==> src/rtl/timer.sv <==
// Programmable down-counting timer with a memory-mapped register file.
// Supports one-shot and auto-reload modes and a masked interrupt request.
module timer (
  input  logic        clk,
  input  logic        reset,
  input  logic [31:2] Addr,
  input  logic        WE,
  input  logic [31:0] Din,
  output logic [31:0] Dout,
  output logic        IRQ
);

  typedef enum logic [1:0] {
    IDLE = 2'd0,
    LOAD = 2'd1,
    CNT  = 2'd2,
    INT  = 2'd3
  } state_e;

  localparam logic [1:0] ADDR_CTRL   = 2'd0;
  localparam logic [1:0] ADDR_PRESET = 2'd1;
  localparam logic [1:0] ADDR_COUNT  = 2'd2;
  localparam logic [1:0] MODE_RELOAD = 2'b01;

  state_e      state_q, state_d;
  logic        en_q, en_d;
  logic [1:0]  mode_q, mode_d;
  logic        im_q, im_d;
  logic        pend_q, pend_d;
  logic [31:0] pre_q, pre_d;
  logic [31:0] cnt_q, cnt_d;

  logic        sel_ctrl;
  logic        sel_pre;
  logic        sel_cnt;
  logic        wr_ctrl;
  logic        wr_pre;
  logic        unused_addr;

  assign unused_addr = ^Addr[31:4];

  assign sel_ctrl = (Addr[3:2] == ADDR_CTRL);
  assign sel_pre  = (Addr[3:2] == ADDR_PRESET);
  assign sel_cnt  = (Addr[3:2] == ADDR_COUNT);

  assign wr_ctrl = WE && sel_ctrl;
  assign wr_pre  = WE && sel_pre;

  always_comb begin
    state_d = state_q;
    en_d    = en_q;
    mode_d  = mode_q;
    im_d    = im_q;
    pend_d  = pend_q;
    pre_d   = pre_q;
    cnt_d   = cnt_q;

    unique case (state_q)
      IDLE: begin
        if (en_q) begin
          state_d = LOAD;
        end
      end
      LOAD: begin
        cnt_d   = pre_q;
        state_d = CNT;
      end
      CNT: begin
        if (!en_q) begin
          state_d = IDLE;
        end else if (cnt_q > 32'd1) begin
          cnt_d = cnt_q - 32'd1;
        end else begin
          cnt_d   = '0;
          pend_d  = 1'b1;
          state_d = INT;
        end
      end
      INT: begin
        if (mode_q == MODE_RELOAD) begin
          pend_d  = 1'b0;
          state_d = LOAD;
        end else begin
          en_d    = 1'b0;
          state_d = IDLE;
        end
      end
      default: begin
        state_d = IDLE;
      end
    endcase

    // Bus writes land after the FSM so the CPU wins any CTRL conflict.
    if (wr_ctrl) begin
      en_d   = Din[0];
      mode_d = Din[2:1];
      im_d   = Din[3];
      pend_d = 1'b0;
    end
    if (wr_pre) begin
      pre_d = Din;
    end
  end

  always_ff @(posedge clk) begin
    if (reset) begin
      state_q <= IDLE;
      en_q    <= 1'b0;
      mode_q  <= 2'b00;
      im_q    <= 1'b0;
      pend_q  <= 1'b0;
      pre_q   <= '0;
      cnt_q   <= '0;
    end else begin
      state_q <= state_d;
      en_q    <= en_d;
      mode_q  <= mode_d;
      im_q    <= im_d;
      pend_q  <= pend_d;
      pre_q   <= pre_d;
      cnt_q   <= cnt_d;
    end
  end

  always_comb begin
    Dout = '0;
    unique case (1'b1)
      sel_ctrl: Dout = {28'b0, im_q, mode_q, en_q};
      sel_pre:  Dout = pre_q;
      sel_cnt:  Dout = cnt_q;
      default:  Dout = '0;
    endcase
  end

  assign IRQ = im_q & pend_q;

endmodule
==> config.mk <==
export PLATFORM = ihp-sg13g2
export DESIGN_NAME = timer
export DESIGN_NICKNAME = d
export VERILOG_FILES = /design/src/rtl/timer.sv
export SDC_FILE = /design/constraint.sdc
export NUM_CORES = 1
export LEC_CHECK = 0
export ABC_AREA = 1
export BUFFER_PORTS_ARGS = -buffer_cell sg13g2_buf_2
export CAP_MARGIN = 20
export CORE_ASPECT_RATIO = 1.5
export CORE_MARGIN = 20
export CORE_UTILIZATION = 50
export DETAILED_ROUTE_END_ITERATION = 6
export HOLD_SLACK_MARGIN = 0.02
export PLACE_DENSITY_LB_ADDON = 0.25
export SLEW_MARGIN = 20
export SYNTH_ARGS = -nofsm -noshare
export SYNTH_HDL_FRONTEND = slang
export SYNTH_SLANG_ARGS = --single-unit
==> constraint.sdc <==
create_clock -name clk -period 1.2 [get_ports clk]
set_input_delay 0.12 -clock clk [delete_from_list [all_inputs] [get_ports clk]]
set_output_delay 0.12 -clock clk [all_outputs]
set_load 0.01 [all_outputs]
==> metrics, run 1 <==
Nets=908; Metal2 WL=around 10 mm; DP HPWL=13.4 mm; Die Area=27100 µm²; Crit path top cell by count=nand3_1; Crit. End Element=flip-flop; Mean Syn Cell Area=13.2 µm²; vias=4648; final WL=18.4 mm; Gate power share=12.5%; pwr dens=649 nW/µm²; Clock Latency Late Sink=around 0.29 ns; antenna viol nets, final=0; synthesized instance count=583; total track usage=9.47%; HP Class=primary input to flip-flop; antenna diode count=0; CP max FO=8; Max stage delay on crit path=about 0.19 ns; chip width=141 µm; antenna violations before repair=0; I/O Buffers=69; Sinks on Clock Net=71; Netlist cell types=26; post-synthesis compound-gate area fraction=26.1%; min Tclk post-route=between 1 and 1.5 ns; n_taps=0; Worst Setup EP=cnt_q[6]; DRC Markers=0; CP cell instances=buf_2, inv_1, nand3_1, nor2_1, nand3_1, nor2b_2, nor2_2, buf_4, o21ai_1, a21oi_1; flop2flop setup slack=-0.04 ns; core footprint=14900 µm²; final hold slack=0.0840 ns; first-pass GRT wire length=about 29 mm; switching fraction of total power=19.4%; data required time of the worst path=1.37 ns; Initial Util=51.7%; RSZ-0062 raised after global routing=true; total negative slack=-0.370 ns; XOR/XNOR Fraction of Synth Area=0.755%; DIE HEIGHT=192 µm; Final Setup Violations=18; Metal4 Routed Length=about 1.4 mm; max-fanout violation count=1; clk_skew=0.00306 ns; drt first pass iters=4; MaxCap Viol Count=0; worst setup margin=-0.0363 ns; total grt overflow=0; simple-gate share of the synthesized area=between 10% and 20%; Clock Power Share=40.0%; CTS tree=done; sequential-to-total area share from yosys stat=45.3%; CP max stage cell=dfrbpq_1; crit path launch type=flip-flop; vias in the first global route=4526; worst reg2reg endpoint=cnt_q[6]; leakage power=0.321 µW; fin crit share=103%; Crit. Startpoint=cnt_q[3]; Clock Path Buffers=2; Max Clk Rate=809 MHz; worst r2r path cells=10; Post-Synthesis Cell Area=7690 µm²; Final Hold Viols=0; largest net degree at the start of global routing=17; worst r2r src=cnt_q[3]; Slew Limit Fails=0; Fillers=718; Pwr Total=7120 µW; wire length per cell=21.7 µm; share of cells above drive strength 1=a little over a fifth; net switching power=1380 µW; Clock Root Buffer=buf_8; area grow syn2layout=42.8%; VDD IR-drop max=between 15 and 20 mV; clock slew at reported path FFs=0.03 ns; sequential power share=about 47%; htree depth=4; Pint=5740 µW; I/O Pins=between 90 and 100; Syn. warnings=1; relative slew slack=between 90 and 100%; hold depth=3; largest family of logic cells by synthesized area=compound AO/OA/AOI/OAI gates; Core Util, Final=roughly three quarters; Synth Register Bits=~70; CTS Buf Count=17; status=finished, violations left; GPL Wtd Cong=0.501; vias per cell=5.47; Slew @ Worst Pin=0.245 ns; row count=39; DP Worst Slack=-0.102 ns; Crit path arrival time=1.41 ns; violated checks=fanout limit, setup timing; WL Metal3=6.74 mm; First DRT Iteration DRCs=340; mux contribution to synthesized area=0%; critical setup path kind=flip-flop to flip-flop
-- critical path, delay by kind of cell (launching register included) --
family / cells / cell delay [ns]
AO/OA/AOI/OAI: 2 / 0.13
buffers and inverters: 3 / 0.28
flip-flops: 1 / 0.19
AND/OR/NAND/NOR: 5 / 0.51
-- sequential cells by signal, indices dropped and copies added (netlist names) --
signal	flops
cnt_q	32
pre_q	32
state_q	2
mode_q	2
im_q	1
pend_q	1
en_q	1
-- cells in the final DEF, fill, tap and decap left out, drive strengths merged, types with 4 or more instances in the layout --
master       synthesis  routed
inv                 85      94
xnor2                4       4
buf                 34     189
dlygate4sd3          0      33
nor3                 5       5
nand3               18      18
and2                 4       4
a21oi              107     107
o21ai              112     112
dfrbpq              71      71
nand2               92      92
nor2                38      38
tiehi                1      71
nand2b               4       4
-- Yosys cell counts --
cell | number | area, µm²
a21oi_1 | 106 | 962
a21oi_2 | 1 | 14.5
a22oi_1 | 1 | 10.8
and2_1 | 4 | 36.3
buf_1 | 28 | 203
buf_2 | 1 | 9.07
buf_4 | 1 | 14.5
buf_8 | 4 | 94.3
dfrbpq_1 | 71 | 3480
inv_1 | 83 | 452
inv_2 | 2 | 14.5
nand2_1 | 87 | 631
nand2_2 | 5 | 54.4
nand2b_1 | 4 | 36.3
nand3_1 | 18 | 163
nand3b_1 | 1 | 12.7
nand4_1 | 3 | 32.7
nor2_1 | 32 | 232
nor2_2 | 6 | 65.3
nor2b_1 | 1 | 9.07
nor2b_2 | 2 | 25.4
nor3_1 | 4 | 36.3
nor3_2 | 1 | 16.3
o21ai_1 | 112 | 1020
tiehi | 1 | 7.26
xnor2_1 | 4 | 58.1
-- metrics by stage --
step	cells	area (µm²)
5_1_grt	850	11000
3_3_place_gp	774	9340
6_report	850	11000
4_1_cts	847	10900
2_1_floorplan	653	8190
3_5_place_dp	774	9340
-- cell families (layout without fill, tap and decap cells) --
logic type	Yosys count	in the layout
xor gates and xnor gates	4	4
DFF	71	71
and+or+nand+nor	168	168
AOI/OAI and AO/OA	220	220
other	1	71
buffers and inverters	119	316
-- routing by layer --
metal   track usage, %  part of all wire [%]  vias up
Metal5               0                  0.16        -
Metal4            1.02                   7.7        3
Metal3            12.3                    37      185
Metal2            26.4                    56     2023
Metal1               -                     -     2437
-- power groups by stage --
stage                     logic [µW]  clock network (µW)  registers [µW]
after floorplan                  495                   0            3380
after global placement           711                   0            3400
after detailed placement         735                   0            3400
after CTS                        840                2890            3380
after global routing             981                2980            3390
final                            892                2850            3380
-- repair_timing --
item,4_1_cts,5_1_grt
resized for setup,23,27
hold buffers,33,0
setup buffers,15,4
hold endpoints to repair,36,0
endpoints found under the setup margin,33,54
pin swaps,6,15
-- worst min path at each step --
stage / start / endpoint / slack, ns
final: WE / mode_q[1] / 0.08
after global routing: WE / mode_q[1] / 0.07
after CTS: WE / mode_q[1] / 0.06
after detailed placement: reset / en_q / 0.26
after global placement: reset / en_q / 0.25
after floorplan: reset / en_q / 0.18
-- cell type report --
cell class,instances,area [µm²],share of cell area (%)
Multi-Input combinational cell,392,3540,32.2
Sequential cell,71,3490,31.8
Timing Repair Buffer,205,2150,19.6
Clock inverter,9,49.0,0.446
Clock buffer,17,749,6.83
Inverter,85,481,4.38
Tie cell,71,515,4.69
(Power assumes the default switching activity.)
==> run 2, diff against run 1 <==
--- a/config.mk
+++ b/config.mk
@@ -10,7 +10,7 @@
 export CAP_MARGIN = 20
 export CORE_ASPECT_RATIO = 1.5
 export CORE_MARGIN = 20
-export CORE_UTILIZATION = 50
+export CORE_UTILIZATION = 60
 export DETAILED_ROUTE_END_ITERATION = 6
 export HOLD_SLACK_MARGIN = 0.02
 export PLACE_DENSITY_LB_ADDON = 0.25
==> constraint.sdc (replaced) <==
create_clock -name clk -period 1.5 [get_ports clk]
set_input_delay 0.15 -clock clk [delete_from_list [all_inputs] [get_ports clk]]
set_output_delay 0.15 -clock clk [all_outputs]
set_load 0.01 [all_outputs]
==> metrics, run 2 (synthesized netlist as in run 1, its figures left out) <==
DP HPWL=13.0 mm (was 13.4 mm); Initial Util=63.0% (was 51.7%); crit path launch type=flip-flop (unchanged); chip width=132 µm (was 141 µm); leakage power=0.205 µW (was 0.321 µW); area grow syn2layout=29.9% (was 42.8%); DRC Markers=0 (unchanged); Crit path arrival time=1.60 ns (was 1.41 ns); routing usage on Metal4=0.223% (was 1.02%); max-fanout violation count=1 (unchanged); worst r2r path cells=12 (was 10); worst reg2reg endpoint=cnt_q[27] (was cnt_q[6]); Clock Root Buffer=buf_4 (was buf_8); Die Area=23700 µm² (was 27100 µm²); flop2flop setup slack=0.11 ns (was -0.04 ns); wire length per cell=21.5 µm (was 21.7 µm); htree depth=4 (unchanged); Clock Latency Late Sink=0.34 ns (was 0.29 ns); Register Area=3480 µm² (was 3490 µm²); HP Class=primary input to flip-flop (unchanged); total track usage=10.5% (was 9.47%); antenna diode count=0 (unchanged); Metal2 Resource Use GR=31.3% (was 26.4%); total grt overflow=0 (unchanged); DIE HEIGHT=179 µm (was 192 µm); first-pass GRT wire length=28.0 mm (was 28.8 mm); Nets=871 (was 908); commonest cells after routing, fill and taps aside=112 x o21ai_1, 106 x a21oi_1, 92 x inv_1 (was 112 x o21ai_1, 101 x a21oi_1, 84 x inv_1); Crit. End Element=flip-flop (unchanged); Max Clk Rate=721 MHz (was 809 MHz); CTS Buf Count=17 (unchanged); vias per cell=5.75 (was 5.47); vias in the first global route=4394 (was 4526); n_taps=0 (unchanged); biggest regs=cnt_q x32, pre_q x32 (unchanged); VDD IR-drop max=9.74 mV (was 18.7 mV); most common cell after layout, fill and taps aside=o21ai_1 (unchanged); worst r2r src=cnt_q[14] (was cnt_q[3]); Sinks on Clock Net=71 (unchanged); pwr dens=467 nW/µm² (was 649 nW/µm²); antenna violations before repair=0 (unchanged); largest net degree at the start of global routing=17 (unchanged); I/O Pins=98 (unchanged); First DRT Iteration DRCs=344 (was 340); Final Hold Viols=0 (unchanged); Core Util, Final=81.9% (was 73.9%); row count=35 (was 39); total setup buffers inserted after CTS=0 (was 15); Fillers=513 (was 718); total negative slack=0 ns (was -0.370 ns); min Tclk post-route=1.39 ns (was 1.24 ns); violated checks=fanout limit (was fanout limit, setup timing); status=finished, violations left (unchanged); relative slew slack=91.7% (was 90.2%); clock slew at reported path FFs=0.03 ns (about the same); RSZ-0062 raised after global routing=false (was true); share of cells above drive strength 1=14.0% (was 20.9%); Final Setup Violations=0 (was 18); final WL=17.5 mm (was 18.4 mm); data required time of the worst path=1.71 ns (was 1.37 ns); Clock Path Buffers=2 (unchanged); drt first pass iters=4 (unchanged); clk_skew=0.00301 ns (was 0.00306 ns); multi-input logic area=3420 µm² (was 3540 µm²); vias=4671 (was 4648); I/O Buffers=69 (unchanged); Worst Setup EP=cnt_q[27] (was cnt_q[6]); final hold slack=0.0738 ns (was 0.0840 ns); CTS tree=done (unchanged); GR Layer Usage Metal3=13.1% (was 12.3%); Slew @ Worst Pin=0.208 ns (was 0.245 ns); core footprint=12200 µm² (was 14900 µm²); Crit. Startpoint=cnt_q[14] (was cnt_q[3]); GR peak layer=Metal2 (unchanged); CP max FO=8 (unchanged); fin crit share=92.5% (was 103%); GPL Wtd Cong=0.504 (was 0.501); antenna viol nets, final=0 (unchanged); Slew Limit Fails=0 (unchanged); MaxCap Viol Count=0 (unchanged); critical setup path kind=flip-flop to flip-flop (unchanged)
[run 2: cell types whose count changed in the layout (fill, tap and decap cells not counted), sizes merged]
cell / delta
buf: -37
[run 2: worst min-delay path by stage]
stage / from / end / slack, ns / cells after the start
5_1_grt: WE / mode_q[1] / 0.07 / 3
4_1_cts: WE / mode_q[1] / 0.05 / 3
3_3_place_gp: reset / en_q / 0.28 / 2
2_1_floorplan: reset / en_q / 0.21 / 1
3_5_place_dp: pend_q / pend_q / 0.28 / 2
6_report: WE / mode_q[1] / 0.07 / 3
[run 2: repair_timing]
item	CTS	global route
hold buffers	33	0
resized for setup	0	4
setup endpoints to repair	0	15
hold endpoints to repair	36	0
[run 2: layer usage]
metal   vias up  wire length [µm]
Metal1     2357                 -
Metal2     2087              9780
Metal5        -                 0
Metal4        0              1330
Metal3      227              6380
[run 2: where the power goes]
group | total (µW) | internal [µW] | switching (µW)
clock | 1360 | 822 | 541
sequential | 2700 | 2660 | 39.6
combinational | 606 | 247 | 360
total | 4660 | 3720 | 940
[run 2: layout make-up]
class | count | area share [%]
Multi-Input combinational cell | 392 | 34.3
Sequential cell | 71 | 34.8
Inverter | 85 | 4.67
Timing Repair Buffer | 168 | 16.6
Tie cell | 71 | 5.16
Clock buffer | 17 | 3.93
Clock inverter | 9 | 0.491
[run 2: critical path: stages (launching register included)]
cell      delay (ns)
dfrbpq_1        0.19
inv_1           0.12
nand2_1         0.10
nor2_1          0.09
nand3_1         0.12
buf_2           0.14
nor2b_2         0.07
buf_2           0.13
nand3_1         0.10
nand2_1         0.05
nand2_1         0.05
nand2_1         0.04
a21oi_1         0.07
[run 2: metrics by stage]
stage / setup slack [ns] / cell area [µm²] / std cells / power, µW
2_1_floorplan: 0.377 / 8190 / 653 / 3100
3_3_place_gp: 0.180 / 8980 / 752 / 3220
3_5_place_dp: 0.105 / 8990 / 754 / 3250
4_1_cts: 0.0954 / 9970 / 813 / 4660
5_1_grt: 0.0123 / 9980 / 813 / 4830
6_report: 0.113 / 9980 / 813 / 4660
==> run 3, diff against run 2 <==
==> constraint.sdc (replaced) <==
create_clock -name clk -period 1.8 [get_ports clk]
set_input_delay 0.18 -clock clk [delete_from_list [all_inputs] [get_ports clk]]
set_output_delay 0.18 -clock clk [all_outputs]
set_load 0.01 [all_outputs]
==> metrics, run 3 (synthesized netlist as in run 1, its figures left out) <==
share of cells above drive strength 1=13.3% (was 14.0%); data required time of the worst path=2.00 ns (was 1.71 ns); Crit path arrival time=1.78 ns (was 1.60 ns); clk_skew=0.00541 ns (was 0.00301 ns); Sinks on Clock Net=71 (unchanged); I/O Buffers=69 (unchanged); Die Area=23700 µm² (unchanged); worst r2r src=cnt_q[0] (was cnt_q[14]); Clock Latency Late Sink=0.33 ns (was 0.34 ns); vias per cell=5.68 (was 5.75); HP Class=primary input to flip-flop (unchanged); Final Hold Viols=0 (unchanged); antenna violations before repair=0 (unchanged); chip width=132 µm (unchanged); Max stage delay on crit path=0.25 ns (was 0.19 ns); CTS Buf Count=17 (unchanged); clock slew at reported path FFs=0.03 ns (about the same); DP HPWL=12.9 mm (was 13.0 mm); biggest regs=cnt_q x32, pre_q x32 (unchanged); drt first pass iters=4 (unchanged); total grt overflow=0 (unchanged); RSZ-0062 raised after global routing=false (unchanged); CTS tree=done (unchanged); Max Clk Rate=634 MHz (was 721 MHz); First DRT Iteration DRCs=304 (was 344); CP cell instances=nor2_2, nand2_2, nor2_2, nand3_1, nor2b_2, buf_1, nand2_2, nand2_1, nand3_1, a21oi_1 (was inv_1, nand2_1, nor2_1, nand3_1, buf_2, nor2b_2, buf_2, nand3_1, nand2_1, nand2_1, nand2_1, a21oi_1); commonest cells after routing, fill and taps aside=112 x o21ai_1, 106 x a21oi_1, 92 x inv_1 (unchanged); leakage power=0.211 µW (was 0.205 µW); area grow syn2layout=28.0% (was 29.9%); htree depth=4 (unchanged); total setup buffers inserted after CTS=0 (unchanged); min Tclk post-route=1.58 ns (was 1.39 ns); Final Setup Violations=0 (unchanged); total track usage=10.4% (was 10.5%); row count=35 (unchanged); pwr dens=392 nW/µm² (was 467 nW/µm²); Crit. End Element=flip-flop (unchanged); Clock Path Buffers=2 (unchanged); Slew Limit Fails=0 (unchanged); largest net degree at the start of global routing=17 (unchanged); DIE HEIGHT=179 µm (unchanged); DRC Markers=0 (unchanged); DP Worst Slack=0.307 ns (was 0.105 ns); violated checks=fanout limit (unchanged); Crit. Startpoint=cnt_q[0] (was cnt_q[14]); vias in the first global route=4363 (was 4394); first-pass GRT wire length=27.5 mm (was 28.0 mm); Initial Util=63.0% (unchanged); wire length per cell=21.5 µm (about the same); critical setup path kind=flip-flop to flip-flop (unchanged); total negative slack=0 ns (unchanged); VDD IR-drop max=3.79 mV (was 9.74 mV); min-delay src=Din[1] (was WE); CP max FO=8 (unchanged); Slew @ Worst Pin=0.250 ns (was 0.208 ns); Nets=855 (was 871); antenna diode count=0 (unchanged); core footprint=12200 µm² (unchanged); n_taps=0 (unchanged); relative slew slack=90.0% (was 91.7%); final WL=17.1 mm (was 17.5 mm); Core Util, Final=80.7% (was 81.9%); Clock Root Buffer=buf_4 (unchanged); status=finished, violations left (unchanged); max-fanout violation count=1 (unchanged); fin crit share=87.6% (was 92.5%); crit path launch type=flip-flop (unchanged); most common cell after layout, fill and taps aside=o21ai_1 (unchanged); antenna viol nets, final=0 (unchanged); GPL Wtd Cong=0.504 (about the same); MaxCap Viol Count=0 (unchanged); CP max stage cell=nand3_1 (was dfrbpq_1); I/O Pins=98 (unchanged); Pwr Total=3850 µW (was 4660 µW); worst setup margin=0.223 ns (was 0.113 ns); vias=4527 (was 4671)
## run 3: changes by cell type in the layout (fill, tap and decap cells not counted), sizes merged
cell,change
buf,-14
dlygate4sd3,-2
## run 3: metrics by stage
stage / hold slack (ns) / area (µm²) / instances
after global routing: 0.0250 / 9840 / 797
after detailed placement: 0.294 / 8890 / 740
final: 0.0395 / 9840 / 797
after global placement: 0.283 / 8890 / 740
after floorplan: 0.236 / 8190 / 653
after CTS: 0.0215 / 9810 / 795
## run 3: area by class of cell
type                       instances  area, µm²
sequential                        71       3480
timing repair buffer             152       1530
fill                             512       2350
clock inverter                     9       49.0
multi-input combinational        392       3410
clock buffer                      17        392
tie                               71        515
inverter                          85        466
## run 3: final timing paths
kind | slack (ns) | endpoint | cells past startpoint
worst max-delay path | 0.22 | cnt_q[23] | 10
worst min-delay path | 0.04 | pre_q[1] | 3
worst max register to register | 0.22 | cnt_q[23] | 10
worst min register to register | 0.30 | pend_q | 2
## run 3: report_power, final
| group | switching (µW) | total, µW | internal, µW |
|---|---|---|---|
| sequential | 32.6 | 2250 | 2210 |
| combinational | 293 | 489 | 195 |
| clock | 436 | 1120 | 684 |
| total | 762 | 3850 | 3090 |
## run 3: critical path, delay by kind of cell (launching register included)
| kind | cells | cell delay, ns |
|---|---|---|
| flip-flops | 1 | 0.21 |
| AND/OR/NAND/NOR | 8 | 0.94 |
| AO/OA/AOI/OAI | 1 | 0.10 |
| buffers and inverters | 1 | 0.19 |
## run 3: repair_timing
item / in CTS / in global routing
hold buffers: 29 / 2
hold endpoints to repair: 30 / 3
gates resized for setup: 0 / 0
## run 3: layer usage
metal / wire [µm] / GRT usage, % / up-vias / share of wire, %
Metal3: 6440 / 13.1 / 215 / 38
Metal5: 27 / 0 / - / 0.16
Metal4: 1480 / 0.466 / 3 / 8.6
Metal2: 9170 / 30.3 / 1982 / 54
Metal1: - / - / 2327 / -
